## src/rtl/fft_sym_ctrl_pkg.sv

```systemverilog
// Shared types and frame constants for the FFT symbol sequencer.
// The FFT size and CP lengths match the values frame_sync uses.
package fft_sym_ctrl_pkg;

  localparam int FFT_LEN = 256;
  localparam int CP1_LEN = 20;
  localparam int CP2_LEN = 18;

  typedef enum logic [1:0] {
    SYM_DATA = 2'd0,
    SYM_PBCH = 2'd1,
    SYM_SSS  = 2'd2
  } sym_t;

  typedef enum logic [1:0] {
    ST_IDLE = 2'd0,
    ST_SKIP = 2'd1,
    ST_FWD  = 2'd2
  } state_t;

endpackage

```

## src/rtl/fft_sym_ctrl_ssb_tag_seq.sv

```systemverilog
// SSB tag sequencer: PBCH_start arms a PBCH/SSS/PBCH run over the next three
// symbols; a lone SSS_start tags just the next symbol.
module ssb_tag_seq
  import fft_sym_ctrl_pkg::*;
(
  input  logic clk,
  input  logic rst,
  input  logic pbch_start,
  input  logic sss_start,
  input  logic consume,
  output sym_t tag
);

  logic [1:0] seq;
  logic       sss_pend;

  always_comb begin
    tag = SYM_DATA;
    case (seq)
      2'd3, 2'd1: tag = SYM_PBCH;
      2'd2:       tag = SYM_SSS;
      default:    if (sss_pend) tag = SYM_SSS;
    endcase
  end

  // Arming wins over consumption so a start pulse coincident with
  // symbol_start applies to the following symbol.
  always_ff @(posedge clk) begin
    if (rst) begin
      seq      <= 2'd0;
      sss_pend <= 1'b0;
    end else begin
      if (pbch_start)
        seq <= 2'd3;
      else if (consume && seq != 2'd0)
        seq <= seq - 2'd1;

      if (sss_start && seq == 2'd0)
        sss_pend <= 1'b1;
      else if (consume)
        sss_pend <= 1'b0;
    end
  end

endmodule

```

## src/rtl/fft_sym_ctrl.sv

```systemverilog
// Strips the cyclic prefix (minus a timing advance) from each OFDM symbol and
// forwards FFT_LEN tagged samples with tlast to the FFT, one cycle later.
module fft_sym_ctrl #(
  parameter int IN_DW      = 32,
  parameter int FFT_LEN    = fft_sym_ctrl_pkg::FFT_LEN,
  parameter int MAX_CP_LEN = fft_sym_ctrl_pkg::CP1_LEN,
  parameter int CP_ADVANCE = 4
) (
  input  logic                          clk_i,
  input  logic                          reset_i,
  input  logic [IN_DW-1:0]              s_axis_in_tdata,
  input  logic                          s_axis_in_tvalid,
  input  logic                          symbol_start_i,
  input  logic [$clog2(MAX_CP_LEN)-1:0] CP_len_i,
  input  logic                          PBCH_start_i,
  input  logic                          SSS_start_i,
  output logic [IN_DW-1:0]              m_axis_out_tdata,
  output logic                          m_axis_out_tvalid,
  output logic                          m_axis_out_tlast,
  output logic [1:0]                    m_axis_out_tuser,
  output logic                          fft_start_o,
  output logic                          abort_o,
  output logic                          cp_err_o
);
  import fft_sym_ctrl_pkg::*;

  localparam int CPW = $clog2(MAX_CP_LEN);
  localparam int SKW = $clog2(MAX_CP_LEN + 1);
  localparam int FCW = $clog2(FFT_LEN);

  state_t           state;
  logic [SKW-1:0]   skip;
  logic [SKW-1:0]   cnt;
  logic [FCW-1:0]   fcnt;
  sym_t             win_tag;
  sym_t             tag_cur;

  logic [IN_DW-1:0] data_p1;
  logic             vld_p1;
  logic             last_p1;
  logic             start_p1;
  logic             abort_p1;
  logic             cp_err_p1;
  sym_t             tuser_p1;

  logic             start_beat;
  logic             cp_small;
  logic [SKW-1:0]   skip_new;
  logic             fcnt_last;

  assign start_beat = s_axis_in_tvalid && symbol_start_i;
  assign cp_small   = CP_len_i < CPW'(CP_ADVANCE);
  assign skip_new   = cp_small ? '0 : (SKW'(CP_len_i) - SKW'(CP_ADVANCE));
  assign fcnt_last  = fcnt == FCW'(FFT_LEN - 1);

  ssb_tag_seq u_tag_seq (
    .clk        (clk_i),
    .rst        (reset_i),
    .pbch_start (PBCH_start_i),
    .sss_start  (SSS_start_i),
    .consume    (start_beat),
    .tag        (tag_cur)
  );

  // Stage p0 -> p1: one beat in, one output slot out.
  // When a restart lands on a beat that cannot be forwarded (abort or tlast
  // slot) and skip is 0, the window begins on the following beat.
  always_ff @(posedge clk_i) begin
    if (reset_i) begin
      state     <= ST_IDLE;
      skip      <= '0;
      cnt       <= '0;
      fcnt      <= '0;
      win_tag   <= SYM_DATA;
      data_p1   <= '0;
      vld_p1    <= 1'b0;
      last_p1   <= 1'b0;
      start_p1  <= 1'b0;
      abort_p1  <= 1'b0;
      cp_err_p1 <= 1'b0;
      tuser_p1  <= SYM_DATA;
    end else begin
      vld_p1    <= 1'b0;
      last_p1   <= 1'b0;
      start_p1  <= 1'b0;
      abort_p1  <= 1'b0;
      cp_err_p1 <= 1'b0;
      if (s_axis_in_tvalid) begin
        data_p1 <= s_axis_in_tdata;
        if (symbol_start_i) begin
          cp_err_p1 <= cp_small;
          win_tag   <= tag_cur;
          skip      <= skip_new;
          if (state == ST_FWD && fcnt_last) begin
            vld_p1   <= 1'b1;
            last_p1  <= 1'b1;
            tuser_p1 <= win_tag;
          end else begin
            abort_p1 <= (state != ST_IDLE);
          end
          if (skip_new == '0) begin
            state <= ST_FWD;
            if (state == ST_IDLE) begin
              vld_p1   <= 1'b1;
              start_p1 <= 1'b1;
              tuser_p1 <= tag_cur;
              fcnt     <= FCW'(1);
            end else begin
              fcnt <= '0;
            end
          end else begin
            state <= ST_SKIP;
            cnt   <= SKW'(1);
          end
        end else begin
          case (state)
            ST_SKIP: begin
              if (cnt == skip) begin
                vld_p1   <= 1'b1;
                start_p1 <= 1'b1;
                tuser_p1 <= win_tag;
                fcnt     <= FCW'(1);
                state    <= ST_FWD;
              end else begin
                cnt <= cnt + SKW'(1);
              end
            end
            ST_FWD: begin
              vld_p1   <= 1'b1;
              start_p1 <= (fcnt == '0);
              last_p1  <= fcnt_last;
              tuser_p1 <= win_tag;
              if (fcnt_last)
                state <= ST_IDLE;
              else
                fcnt <= fcnt + FCW'(1);
            end
            default: ;
          endcase
        end
      end
    end
  end

  assign m_axis_out_tdata  = data_p1;
  assign m_axis_out_tvalid = vld_p1;
  assign m_axis_out_tlast  = last_p1;
  assign m_axis_out_tuser  = tuser_p1;
  assign fft_start_o       = start_p1;
  assign abort_o           = abort_p1;
  assign cp_err_o          = cp_err_p1;

endmodule

```

## config.mk

```make
export PLATFORM = asap7
export DESIGN_NAME = fft_sym_ctrl
export DESIGN_NICKNAME = d
export VERILOG_FILES = /design/src/rtl/fft_sym_ctrl_pkg.sv /design/src/rtl/fft_sym_ctrl_ssb_tag_seq.sv /design/src/rtl/fft_sym_ctrl.sv
export SDC_FILE = /design/constraint.sdc
export NUM_CORES = 1
export LEC_CHECK = 0
export ABC_AREA = 0
export BUFFER_PORTS_ARGS = -buffer_cell BUFx4_ASAP7_75t_R
export CAP_MARGIN = 0
export CORE_MARGIN = 1.2
export CORE_UTILIZATION = 50
export CORNER = TC
export DETAILED_ROUTE_END_ITERATION = 10
export GPL_ROUTABILITY_DRIVEN = 1
export PLACE_DENSITY = 0.89
export SETUP_SLACK_MARGIN = 15.0
export SLEW_MARGIN = 40
export SYNTH_ARGS = -nofsm -noshare
export SYNTH_HDL_FRONTEND = slang
export SYNTH_SLANG_ARGS = --single-unit
```

## constraint.sdc

```tcl
# times in ps, capacitances in fF
create_clock -name clk_i -period 255 [get_ports clk_i]
set_clock_uncertainty 10 [all_clocks]
set_input_delay 38.25 -clock clk_i [delete_from_list [all_inputs] [get_ports clk_i]]
set_output_delay 38.25 -clock clk_i [all_outputs]
set_load 5 [all_outputs]
```

Word level (Yosys, flattened, before mapping)

Cells that the tools add are included.

Bits in latches: 0
Bits in writable memories: 0
Flip-flop bits (word level): 64
Input port bits: 43
Memories: 0
Output and inout bits: 39
ROM bits: 0

Add/sub/neg operators: 4
Bitwise logic cells: 2
Equal/unequal tests: 13
Reduce and logical (&&, ||, !) cells: 23
Shifts and indexed selects: 0
$mul: 0
Magnitude comparators: 1
Div/mod/pow operators: 0
Multiplexer cells: 40

Operator list:

| kind                  | number |
|---|---|
| $mux W8               | 4 |
| $mux W5               | 5 |
| $mux W2               | 12 |
| $pmux W8 S2           | 1 |
| $mux W1               | 13 |
| $pmux W2 S2           | 3 |
| $reduce_bool A2 Y1    | 5 |
| $ne A3 B3 Y1 const B  | 3 |
| $add A8 B1 Y8 const B | 1 |
| $eq A8 B8 Y1 const B  | 1 |
| $logic_not A8 Y1      | 1 |
| $reduce_and A4 Y1     | 2 |
| $eq A2 B2 Y1 const B  | 3 |
| $add A5 B1 Y5 const B | 1 |
| $eq A5 B5 Y1          | 1 |
| $logic_not A5 Y1      | 1 |
| $lt A5 B3 Y1 const B  | 1 |
| $reduce_and A5 Y1     | 1 |
| $sub A5 B3 Y5 const B | 1 |
| $eq A2 B1 Y1 const B  | 2 |
| $logic_and A1 B1 Y1   | 4 |
| $logic_not A2 Y1      | 2 |
| $ne A2 B2 Y1 const B  | 2 |
| $pmux W1 S2           | 2 |
| 9 further kinds       | 11 |

Depth between registers and ports, before layout

Gate-level depths: netlist of the first run.

Depth after elaboration: 6
Gate-level depth with buffers: 7
Depth with buffers taken out: 5

Cells and area by module

Synthesis of the first run repeated with hierarchy kept, for this count alone.

Cell total of the unflattened synthesis: 357
Area total of the unflattened synthesis: 45.198 um^2

Modules (own cells, without submodules):

| module       | cells an instance | instances | sequential area each (um^2) | area an instance (um^2) |
|---|---|---|---|---|
| fft_sym_ctrl | 340               | 1         | 17.788                      | 43.142 |
| ssb_tag_seq  | 17                | 1         | 0.875                       | 2.056 |

Worst setup path before layout of the first run

No wires, ideal clock.

Path type: flip-flop to flip-flop
Start point: register cnt[0]
End point: register state[1]
Setup slack: -28.7 ps
Library setup time: 6.3 ps
Arrival: 267.4 ps
Clock period less this slack: 283.7 ps
Stages on the path, launching flop included: 7
Cell sequence: DFFHQNx1 -> XOR2x2 -> AO221x1 -> OR4x1 -> BUFx6f -> AO32x1 -> AO32x1

Word-level cells in the longest chain between the ends: 3

Ends and longest elaborated chain:

| element                            | RTL line            | text |
|---|---|---|
| start, declared                    | fft_sym_ctrl.sv:33  | `logic [SKW-1:0] cnt;` |
| start signal, assigned             | fft_sym_ctrl.sv:125 | `cnt <= cnt + SKW'(1);` |
| $eq A5 B5 Y1                       | fft_sym_ctrl.sv:118 | `if (cnt == skip) begin` |
| $ne A3 B3 Y1 (no source line)      | n/a                 |  |
| $reduce_and A4 Y1 (no source line) | n/a                 |  |
| end signal, assigned               | fft_sym_ctrl.sv:112 | `state <= ST_SKIP;` |
| end signal, assigned               | fft_sym_ctrl.sv:123 | `state <= ST_FWD;` |
| end signal, assigned               | fft_sym_ctrl.sv:134 | `state <= ST_IDLE;` |
| end, declared                      | fft_sym_ctrl.sv:31  | `state_t state;` |

No other way between the ends.
A chain may end at the register's enable or synchronous reset.

Worst setup path after layout of the first run

Start point: register skip[0]
End point: register state[1]

Word-level cells in the longest chain between the ends: 3

Ends and longest elaborated chain:

| element                            | RTL line            | text |
|---|---|---|
| start, declared                    | fft_sym_ctrl.sv:32  | `logic [SKW-1:0] skip;` |
| start signal, assigned             | fft_sym_ctrl.sv:93  | `skip <= skip_new;` |
| $eq A5 B5 Y1                       | fft_sym_ctrl.sv:118 |  |
| $ne A3 B3 Y1 (no source line)      | n/a                 |  |
| $reduce_and A4 Y1 (no source line) | n/a                 |  |

No other way between the ends.

==> metrics.yaml, run 1 <==
status: "finished, violations left"
violations: "setup timing"
die_h_um: 12.1
vias: 3941
grt_pass1_wl_mm: 1.73
num_io_pins: 82
drc: 0
cts_max_level: 3
irDropWorstVdd_mv: 4.35
cts_buffers: 9
drive_above_1_share_pct: 46.5
syn-num-nets: 413
syn_area_sq_um: 46.6
synth_seq_area_share_pct: 40.1
die_w_um: 12.1
hp-class: "in2reg"
setup_violations: 15
grt_max_degree: 65
cp_slowest_stage_delay_ps: 62
synth_comb_area_leader: "compound AO/OA/AOI/OAI gates"
start_util_pct: 51.6
power_frac_comb_pct: 23.6
yosysTopAreaCell: "DFFHQNx1"
cts_root_buf: "BUFx2"
power_per_cell_area_nw_per_um2: 11500
synthTopCellsByArea: "DFFHQNx1 (40%), OA211x2 (9.5%), NAND2x1 (7.3%), INVx1 (6.2%), NOR2x1 (4.3%)"
critPathKind: "reg2reg"
yosysWarnings: 1
ys.flop_type: "DFFHQNx1"
worstPathRequired_ps: 306
critPathArrivalTime_ps: 332
io_buffers: 81
cp-end-kind: "flop"
synth_seq_cells: 64
period_minus_slack_ps: 280
cp_common_cell: "AO32x1"
fin_crit_sh_pct: 110
cp_max_fo: 11
syn_area_per_cell_sq_um: 0.126
synth_cell_type_count: 32
core_area_sq_um: 90.3
power_w: 0.000733
wl_per_cell_um: 1.79
drv_cap: 0
cts_resized: 0
antenna_left: 0
fin_area_sq_um: 64.0
nets: 565
synth-simple-area-share_pct: 22.8
first_pass_iters: 3
synth_xor_area_share_pct: 1.38
netlist.area_leader.share_pct: 40.1
ys_top_cells_by_count: "INVx1 (66), DFFHQNx1 (64), NAND2x1 (39)"
cts_tree: "done"
routed_wl_mm: 1.07
synth-compound-area-share_pct: 26.2
final_cells: 597
path_cells: "XOR2x2 > AO221x1 > OR4x1 > BUFx6f > AO32x1 > AO32x1"
slew_viol_final: 0
dp.cells: 546
gp_congestion: 0.555
rows: 35
cts_buffer_depth: 2
worst_pin_slew_ps: 95.6
pwr-share-seq_pct: 44.3
hold_viol: 0
drt_iter0_markers: 104
relSlewSlack_pct: 70.1
fmax_mhz: 3570
synth_adder_area_share_pct: 0
timing.hold.ws_ps: 4.61
fillers: 401
internal_power_w: 0.000523
switching_share_pct: 28.7
clkPwrFrac_pct: 32.1
grt_pass1_vias: 3716
synth_most_common_cell: "INVx1"
final_core_util_pct: 70.8
cts_sinks: 64
crit_path_start_kind: "flop"
vias_per_cell: 6.60
async_reset_ff_share_pct: 0
globalRouteTotalUtil_pct: 8.91
p_leak_nw: 60.3
routed-wl-m3_um: 524
p_switching_w: 0.000210
cpMaxStageDelayCell: "DFFHQNx1"
wl_m2_um: 404
area.growth.synth_to_final_pct: 37.3
dp_hpwl_um: 785
clock_latency_ps: 64
dr_wl_m4_um: 101
place_area_sq_um: 59.5
rsz0062_at_grt: "true"
fp.dieArea_sq_um: 145
clkTransAtPathRegs_ps: 36
postSynthCellCount: 370
diodes: 0
worst_slack_ps: -25.3
grt_overflow: 0
==> power groups by stage <==
stage          clock network (W)  logic (W)  registers, W
5_1_grt                 0.000244   0.000180      0.000326
4_1_cts                 0.000235   0.000172      0.000325
3_3_place_gp                   0   0.000160      0.000337
6_report                0.000235   0.000173      0.000325
2_1_floorplan                  0   0.000103      0.000338
3_5_place_dp                   0   0.000162      0.000338
==> worst max-delay path, delay by kind of cell, from the launching register on <==
family	cells	cell delay, ps
buffers and inverters	1	23
AOI/OAI and AO/OA	3	105
and+or+nand+nor	1	43
DFF	1	62
xor gates and xnor gates	1	33
==> flip-flops by register name, summed over array words and instances (netlist names), 2 cells and up <==
name and cells:
m_axis_out_tuser 2, state 2, u_tag_seq.seq 2, skip 5, cnt 5, m_axis_out_tdata 32
win_tag 2, fcnt 8
==> metrics by stage <==
| step | setup TNS, ps | setup slack (ps) |
|---|---|---|
| after floorplan | -276 | -28.5 |
| after global placement | -74.2 | -12.5 |
| after detailed placement | -153 | -19.0 |
| after CTS | -205 | -22.6 |
| after global routing | -322 | -29.8 |
| final | -245 | -25.3 |
==> kinds of logic (layout without fill, tap and decap cells) <==
logic type | count (synthesis) | after routing
and+or+nand+nor | 117 | 117
AOI/OAI and AO/OA | 99 | 99
buffers and inverters | 86 | 243
DFF | 64 | 64
xor gates and xnor gates | 4 | 4
==> layout by cell type, fill, tap and decap left out, drive strengths merged <==
cell type / instances
AND2: 5
AND3: 14
AND4: 6
AND5: 2
AO21: 20
AO211: 1
AO22: 1
AO221: 5
AO31: 2
AO32: 6
AOI21: 5
AOI211: 2
AOI221: 5
BUF: 175
DFFHQN: 64
INV: 68
NAND2: 39
NAND3: 1
NOR2: 23
NOR3: 1
OA21: 9
OA211: 38
OA221: 1
OA31: 2
OAI21: 2
OR2: 5
OR3: 14
OR4: 7
XNOR2: 1
XOR2: 3
==> final timing paths <==
path | start | end | slack [ps] | cells past startpoint
worst max-delay path | skip[0] | state[1] | -25 | 6
worst min register to register | u_tag_seq.seq[0] | win_tag[0] | 49 | 1
worst max register to register | skip[0] | state[1] | -25 | 6
worst min-delay path | PBCH_start_i | u_tag_seq.seq[1] | 5 | 4
==> area by class of cell <==
cell class / instances / area, sq um / share of cell area, %
sequential: 64 / 18.7 / 29.2
tap: 70 / 2.04 / 3.19
inverter: 66 / 2.90 / 4.54
multi-input combinational: 220 / 23.5 / 36.7
clock buffer: 14 / 1.69 / 2.64
timing repair buffer: 161 / 15.0 / 23.5
clock inverter: 2 / 0.175 / 0.273
==> routing by layer <==
metal / vias up / global-route usage (%) / part of all wire, %
M1: 1572 / - / -
M2: 2055 / 19.8 / 38
M3: 271 / 18.1 / 49
M4: 43 / 2.38 / 9.4
M5: 0 / 2.96 / 3.8
M6: 0 / 0 / 0
M7: - / 0 / 0
==> timing repair <==
action,CTS,global route
hold buffers,33,0
hold endpoints to repair,33,0
setup buffers,3,0
pin swaps,6,3
endpoints found under the setup margin,18,19
cloned,0,0
Power figures use the tool's default switching activity.
==> run 2, diff against run 1 <==
--- a/config.mk
+++ b/config.mk
@@ -14,6 +14,7 @@
 export DETAILED_ROUTE_END_ITERATION = 10
 export GPL_ROUTABILITY_DRIVEN = 1
 export PLACE_DENSITY = 0.89
+export REMOVE_ABC_BUFFERS = 1
 export SETUP_SLACK_MARGIN = 15.0
 export SLEW_MARGIN = 40
 export SYNTH_ARGS = -nofsm -noshare
==> metrics.yaml, run 2 (synthesis results as in run 1) <==
crit_path_start_kind: "flop"  # unchanged
dr_wl_m4_um: 114  # was 101 um
drive_above_1_share_pct: 47.4  # was 46.5%
worst_pin_slew_ps: 120  # was 95.6 ps
rsz0062_at_grt: "true"  # unchanged
largest_reg_flops: 32  # unchanged
r2r_setup_slack_ps: -24  # was -25 ps
cts_max_level: 3  # unchanged
core_area_sq_um: 90.3  # unchanged
r2r-end: "state[1]"  # unchanged
timing.hold.ws_ps: 7.13  # was 4.61 ps
gp_congestion: 0.528  # was 0.555
drv_cap: 0  # unchanged
path_cells: "XOR2x2 > AO221x1 > OR4x1 > BUFx6f > AO32x1 > AO32x1"  # unchanged
worst_slack_ps: -24.2  # was -25.3 ps
start_util_pct: 51.6  # unchanged
grt_pass1_vias: 3655  # was 3,716
power_per_cell_area_nw_per_um2: 11200  # was 11,500 nW/um^2
critPathBufInv: 1  # unchanged
area.growth.synth_to_final_pct: 38.3  # was 37.3%
die_h_um: 12.1  # unchanged
relSlewSlack_pct: 62.5  # was 70.1%
cp_common_cell: "AO32x1"  # unchanged
drt_iter0_markers: 95  # was 104
violations: "setup timing"  # unchanged
crit_cells: 6  # unchanged
grt_pass1_wl_mm: 1.76  # was 1.73 mm
routed-wl-m3_um: 514  # was 524 um
cpMaxStageDelayCell: "DFFHQNx1"  # unchanged
globalRouteTotalUtil_pct: 9.05  # was 8.91%
vias_per_cell: 6.48  # was 6.60
vias: 3913  # was 3,941
cts_root_buf: "BUFx2"  # unchanged
diodes: 0  # unchanged
p_leak_nw: 61.1  # was 60.3 nW
cp_slowest_stage_delay_ps: 62  # about the same
routed_wl_mm: 1.08  # was 1.07 mm
cp_max_fo: 11  # unchanged
cts_buffer_depth: 2  # unchanged
cp-endpoint: "state[1]"  # unchanged
fp.dieArea_sq_um: 145  # unchanged
cts_sinks: 64  # unchanged
num_io_pins: 82  # unchanged
hold_viol: 0  # unchanged
fillers: 373  # was 401
critPathArrivalTime_ps: 330  # was 332 ps
cp-end-kind: "flop"  # unchanged
worstPathRequired_ps: 306  # about the same
critPathTopFamily: "compound AO/OA/AOI/OAI gates"  # unchanged
first_pass_iters: 4  # was 3
r2r_start: "skip[2]"  # was skip[0]
power_w: 0.000720  # was 0.000733 W
grt_max_degree: 65  # unchanged
dp_hpwl_um: 777  # was 785 um
period_minus_slack_ps: 279  # was 280 ps
layout_commonest_cell: "BUFx4"  # unchanged
antenna_left: 0  # unchanged
clock_latency_ps: 64  # about the same
cts_buffers: 9  # unchanged
die_w_um: 12.1  # unchanged
fmax_mhz: 3580  # was 3570 MHz
clkTransAtPathRegs_ps: 35  # was 36 ps
wl_per_cell_um: 1.79  # about the same
fin_crit_sh_pct: 109  # was 110%
io_buffers: 81  # unchanged
drc: 0  # unchanged
cts_tree: "done"  # unchanged
status: "finished, violations left"  # unchanged
worstRegToRegCells: 6  # unchanged
rows: 35  # unchanged
final_cell_mix: "BUFx4 (81), INVx1 (65), DFFHQNx1 (64)"  # unchanged
hp-class: "in2reg"  # unchanged
wl_m2_um: 423  # was 404 um
setup_violations: 16  # was 15
critPathKind: "reg2reg"  # unchanged
slew_viol_final: 0  # unchanged
nets: 572  # was 565
grt_overflow: 0  # unchanged
worstSetupStartpoint: "skip[2]"  # was skip[0]
irDropWorstVdd_mv: 4.29  # was 4.35 mV
==> run 2: worst min path at each step <==
stage                         from                   to  slack (ps)  cells after the start
2_1_floorplan              reset_i     u_tag_seq.seq[1]          23                      1
6_report              PBCH_start_i     u_tag_seq.seq[1]           7                      4
4_1_cts                CP_len_i[1]              skip[1]           1                      3
3_5_place_dp   m_axis_out_tuser[0]  m_axis_out_tuser[0]          53                      1
3_3_place_gp      u_tag_seq.seq[0]           win_tag[0]          52                      1
5_1_grt                SSS_start_i   u_tag_seq.sss_pend           2                      3
==> run 2: per-stage QoR <==
step | area (sq um) | util (%) | setup WS [ps] | TNS, ps | instances
3_5_place_dp | 59.4 | 65.8 | -17.7 | -132 | 545
4_1_cts | 64.1 | 71.0 | -21.4 | -199 | 600
2_1_floorplan | 45.0 | - | -178 | -5385 | 350
3_3_place_gp | 59.4 | 65.8 | -11.9 | -69.5 | 545
6_report | 64.4 | 71.3 | -24.2 | -220 | 604
5_1_grt | 64.4 | 71.3 | -31.2 | -336 | 604
==> run 2: final cells by class <==
| cell class | instances | area [sq um] | share of cell area [%] |
|---|---|---|---|
| flip-flops and latches | 64 | 18.7 | 29.0 |
| repair buffers | 168 | 15.6 | 24.2 |
| well taps | 70 | 2.04 | 3.17 |
| inverters | 66 | 2.90 | 4.50 |
| clock inverters | 5 | 0.423 | 0.656 |
| multi-input cells | 220 | 23.5 | 36.5 |
| clock buffers | 11 | 1.30 | 2.01 |
==> run 2: power breakdown <==
part | switching [W] | internal [W] | leakage [nW]
Combinational | 0.0000852 | 0.0000914 | 44.6
Sequential | 0.0000124 | 0.000313 | 14.4
Clock | 0.000118 | 0.000100 | 2.12
Total | 0.000215 | 0.000504 | 61.1
==> run 2: tightest hold or removal path, stage by stage <==
cell and delay (ps):
BUFx2 15, BUFx4 24, INVx1 11, AOI21x1 11
==> run 2: repair_timing <==
action                                  CTS  global route
gates resized for setup                   0             1
hold endpoints to repair                 33             2
hold buffers                             33             2
endpoints found under the setup margin   19            20
setup buffers                             6             2
gates cloned                              0             0
pin swaps                                 8             0
==> run 2: metal layers <==
metal | GRT usage, % | vias to the layer above | part of all wire [%]
M1 | - | 1586 | -
M2 | 21.2 | 2019 | 39
M3 | 17.7 | 280 | 48
M4 | 2.81 | 28 | 11
M5 | 2.29 | 0 | 2.4
M6 | 0 | 0 | 0
M7 | 0 | - | 0
==> run 3, diff against run 2 <==
--- a/config.mk
+++ b/config.mk
@@ -5,7 +5,7 @@
 export SDC_FILE = /design/constraint.sdc
 export NUM_CORES = 1
 export LEC_CHECK = 0
-export ABC_AREA = 0
+export ABC_AREA = 1
 export BUFFER_PORTS_ARGS = -buffer_cell BUFx4_ASAP7_75t_R
 export CAP_MARGIN = 0
 export CORE_MARGIN = 1.2
==> metrics.yaml, run 3 <==
status: "finished, violations left"  # unchanged
violations: "setup timing"  # unchanged
antenna_left: 0  # unchanged
synth_seq_cells: 64  # unchanged
postSynthCellCount: 404  # was 370
clkTransAtPathRegs_ps: 33  # was 35 ps
critPathArrivalTime_ps: 298  # was 330 ps
tns_ps: -13.4  # was -220 ps
netlist.area_leader.share_pct: 37.2  # was 40.1%
path_cells: "XOR2x1 > NOR2x1 > BUFx3 > NAND3x1 > AOI21x1 > BUFx6f > OAI21x1 > AOI21x1"  # was XOR2x2 > AO221x1 > OR4x1 > BUFx6f > AO32x1 > AO32x1
synthTopCellsByArea: "DFFHQNx1 (37%), OA21x2 (14%), INVx1 (6.4%), AOI21x1 (5.1%), NAND2x1 (4.5%)"  # was DFFHQNx1 (40%), OA211x2 (9.5%), NAND2x1 (7.3%), INVx1 (6.2%), NOR2x1 (4.3%)
cts_buffers: 9  # unchanged
wl_per_cell_um: 1.75  # was 1.79 um
nets: 600  # was 572
cts_sinks: 64  # unchanged
dp.cells: 575  # was 545
layout_commonest_cell: "BUFx4"  # unchanged
drc: 0  # unchanged
async_reset_ff_share_pct: 0  # unchanged
diodes: 0  # unchanged
critPathTopFamily: "flip-flops"  # was compound AO/OA/AOI/OAI gates
grt_pass1_wl_mm: 1.80  # was 1.76 mm
first_pass_iters: 4  # unchanged
synth_seq_area_share_pct: 37.2  # was 40.1%
r2r_start: "skip[0]"  # was skip[2]
drive_above_1_share_pct: 52.8  # was 47.4%
dp_hpwl_um: 785  # was 777 um
ys.flop_type: "DFFHQNx1"  # unchanged
fp.dieArea_sq_um: 154  # was 145 sq um
yosysTopAreaCell: "DFFHQNx1"  # unchanged
num_io_pins: 82  # unchanged
vias_per_cell: 6.21  # was 6.48
relSlewSlack_pct: 69.4  # was 62.5%
synth_most_common_cell: "INVx1"  # unchanged
io_buffers: 81  # unchanged
cts_root_buf: "BUFx2"  # unchanged
rsz0062_at_grt: "true"  # unchanged
area.growth.synth_to_final_pct: 34.4  # was 38.3%
r2r-end: "m_axis_out_tuser[0]"  # was state[1]
cts_tree: "done"  # unchanged
setup_violations: 7  # was 16
cts_buffer_depth: 2  # unchanged
cpMaxStageDelayCell: "DFFHQNx1"  # unchanged
power_per_cell_area_nw_per_um2: 10500  # was 11,200 nW/um^2
hp-class: "in2reg"  # unchanged
largest_reg_flops: 32  # unchanged
cp_common_cell: "AOI21x1"  # was AO32x1
critPathBufInv: 2  # was 1
die_w_um: 12.4  # was 12.1 um
cp_max_fo: 8  # was 11
synth_cell_type_count: 35  # was 32
grt_overflow: 0  # unchanged
crit_cells: 8  # was 6
syn_area_per_cell_sq_um: 0.124  # was 0.126 sq um
gp_congestion: 0.578  # was 0.528
cp-end-kind: "flop"  # unchanged
ys_top_cells_by_count: "INVx1 (73), OA21x2 (71), DFFHQNx1 (64)"  # was INVx1 (66), DFFHQNx1 (64), NAND2x1 (39)
routed_wl_mm: 1.11  # was 1.08 mm
irDropWorstVdd_mv: 3.62  # was 4.29 mV
worst_slack_ps: -3.44  # was -24.2 ps
clock_latency_ps: 64  # about the same
globalRouteTotalUtil_pct: 9.09  # was 9.05%
worstPathRequired_ps: 295  # was 306 ps
fmax_mhz: 3870  # was 3580 MHz
cp_slowest_stage_delay_ps: 66  # was 62 ps
grt_max_degree: 48  # was 65
drv_cap: 0  # unchanged
fin_crit_sh_pct: 101  # was 109%
final_cell_mix: "BUFx4 (81), INVx1 (73), OA21x2 (71)"  # was BUFx4 (81), INVx1 (65), DFFHQNx1 (64)
hold_viol: 0  # unchanged
worst_pin_slew_ps: 97.9  # was 120 ps
cts_max_level: 3  # unchanged
wl_m2_um: 380  # was 423 um
yosysWarnings: 1  # unchanged
slew_viol_final: 0  # unchanged
min_path_cells: 3  # was 4
drt_iter0_markers: 63  # was 95
crit_path_start_kind: "flop"  # unchanged
worstRegToRegCells: 8  # was 6
routed-wl-m3_um: 558  # was 514 um
core_area_sq_um: 96.6  # was 90.3 sq um
rows: 36  # was 35
syn_area_sq_um: 50.1  # was 46.6 sq um
die_h_um: 12.4  # was 12.1 um
grt_pass1_vias: 3933  # was 3,655
critPathKind: "reg2reg"  # unchanged
r2r_setup_slack_ps: -3  # was -24 ps
worstSetupStartpoint: "skip[0]"  # was skip[2]
start_util_pct: 51.9  # was 51.6%
dr_wl_m4_um: 132  # was 114 um
vias: 3934  # was 3,913
period_minus_slack_ps: 258  # was 279 ps
fillers: 385  # was 373
cp-endpoint: "m_axis_out_tuser[0]"  # was state[1]
final_cells: 634  # was 604
p_leak_nw: 64.6  # was 61.1 nW
[run 3: cell types whose count changed after synthesis, moves of 7 or more]
cell     delta
OAI21x1    +14
OR3x1       -9
AOI21x1    +17
INVx1       +7
NAND2x1    -13
NAND3x1    +10
OA21x2     +62
OA211x2    -33
AO21x1     -11
[run 3: worst min path at each step]
stage / startpoint / endpoint / slack (ps)
CTS: symbol_start_i / fft_start_o / 2
floorplan: reset_i / cnt[1] / 23
detailed placement: fcnt[7] / fcnt[7] / 62
global route: s_axis_in_tdata[19] / m_axis_out_tdata[19] / 1
global placement: fcnt[7] / fcnt[7] / 60
finish: s_axis_in_tdata[10] / m_axis_out_tdata[10] / 6
[run 3: what timing repair did]
item | 4_1_cts | 5_1_grt
endpoints found under the hold margin | 34 | 1
pin swaps | 7 | 7
cloned | 0 | 0
gates resized for setup | 6 | 1
setup buffers | 6 | 2
hold buffers | 34 | 1
setup endpoints to repair | 17 | 19
[run 3: metrics by stage]
| step | util [%] | worst slack, ps | hold slack (ps) | area, sq um | total power, W |
|---|---|---|---|---|---|
| after floorplan | - | -40.1 | 23.0 | 48.1 | 0.000437 |
| after global placement | 64.3 | -3.62 | 59.9 | 62.1 | 0.000503 |
| after detailed placement | 64.3 | -10.4 | 61.6 | 62.1 | 0.000504 |
| after CTS | 69.5 | 2.32 | 1.50 | 67.1 | 0.000702 |
| after global routing | 69.8 | -9.78 | 1.29 | 67.4 | 0.000722 |
| final | 69.8 | -3.44 | 6.42 | 67.4 | 0.000704 |
[run 3: worst reg2reg max path, stage by stage, from the launching register on]
cell      delay, ps
DFFHQNx1         66
XOR2x1           33
NOR2x1           20
BUFx3            22
NAND3x1          11
AOI21x1          24
BUFx6f           30
OAI21x1          14
AOI21x1          15
[run 3: layout make-up]
cell class | count | area [sq um] | area share (%)
clock buffers | 15 | 1.44 | 2.14
inverters | 79 | 3.69 | 5.47
well taps | 72 | 2.10 | 3.12
flip-flops and latches | 64 | 18.7 | 27.7
multi-input cells | 240 | 26.2 | 38.9
clock inverters | 1 | 0.0729 | 0.108
repair buffers | 163 | 15.2 | 22.6
[run 3: cell families (layout without fill, tap and decap cells)]
| family | Yosys count | after routing | share of synthesized area, % |
|---|---|---|---|
| buf+inv | 100 | 258 | 11.4 |
| xor+xnor | 13 | 13 | 4.22 |
| compound gates | 125 | 125 | 26.6 |
| simple gates | 102 | 102 | 20.6 |
| flops | 64 | 64 | 37.2 |
[run 3: layer usage]
| layer | global-route usage (%) | vias to the layer above | share of wire, % |
|---|---|---|---|
| M2 | 17.4 | 2065 | 34 |
| M1 | - | 1586 | - |
| M5 | 2.70 | 0 | 3.4 |
| M4 | 4.85 | 43 | 12 |
| M7 | 0 | - | 0 |
| M6 | 0 | 0 | 0 |
| M3 | 19.3 | 240 | 50 |
[run 3: report_power, final]
part	leakage [nW]	internal (W)	total, W	switching [W]
clock network	1.71	0.0000911	0.000196	0.000105
logic	48.5	0.0000951	0.000189	0.0000938
registers	14.4	0.000312	0.000319	0.00000757
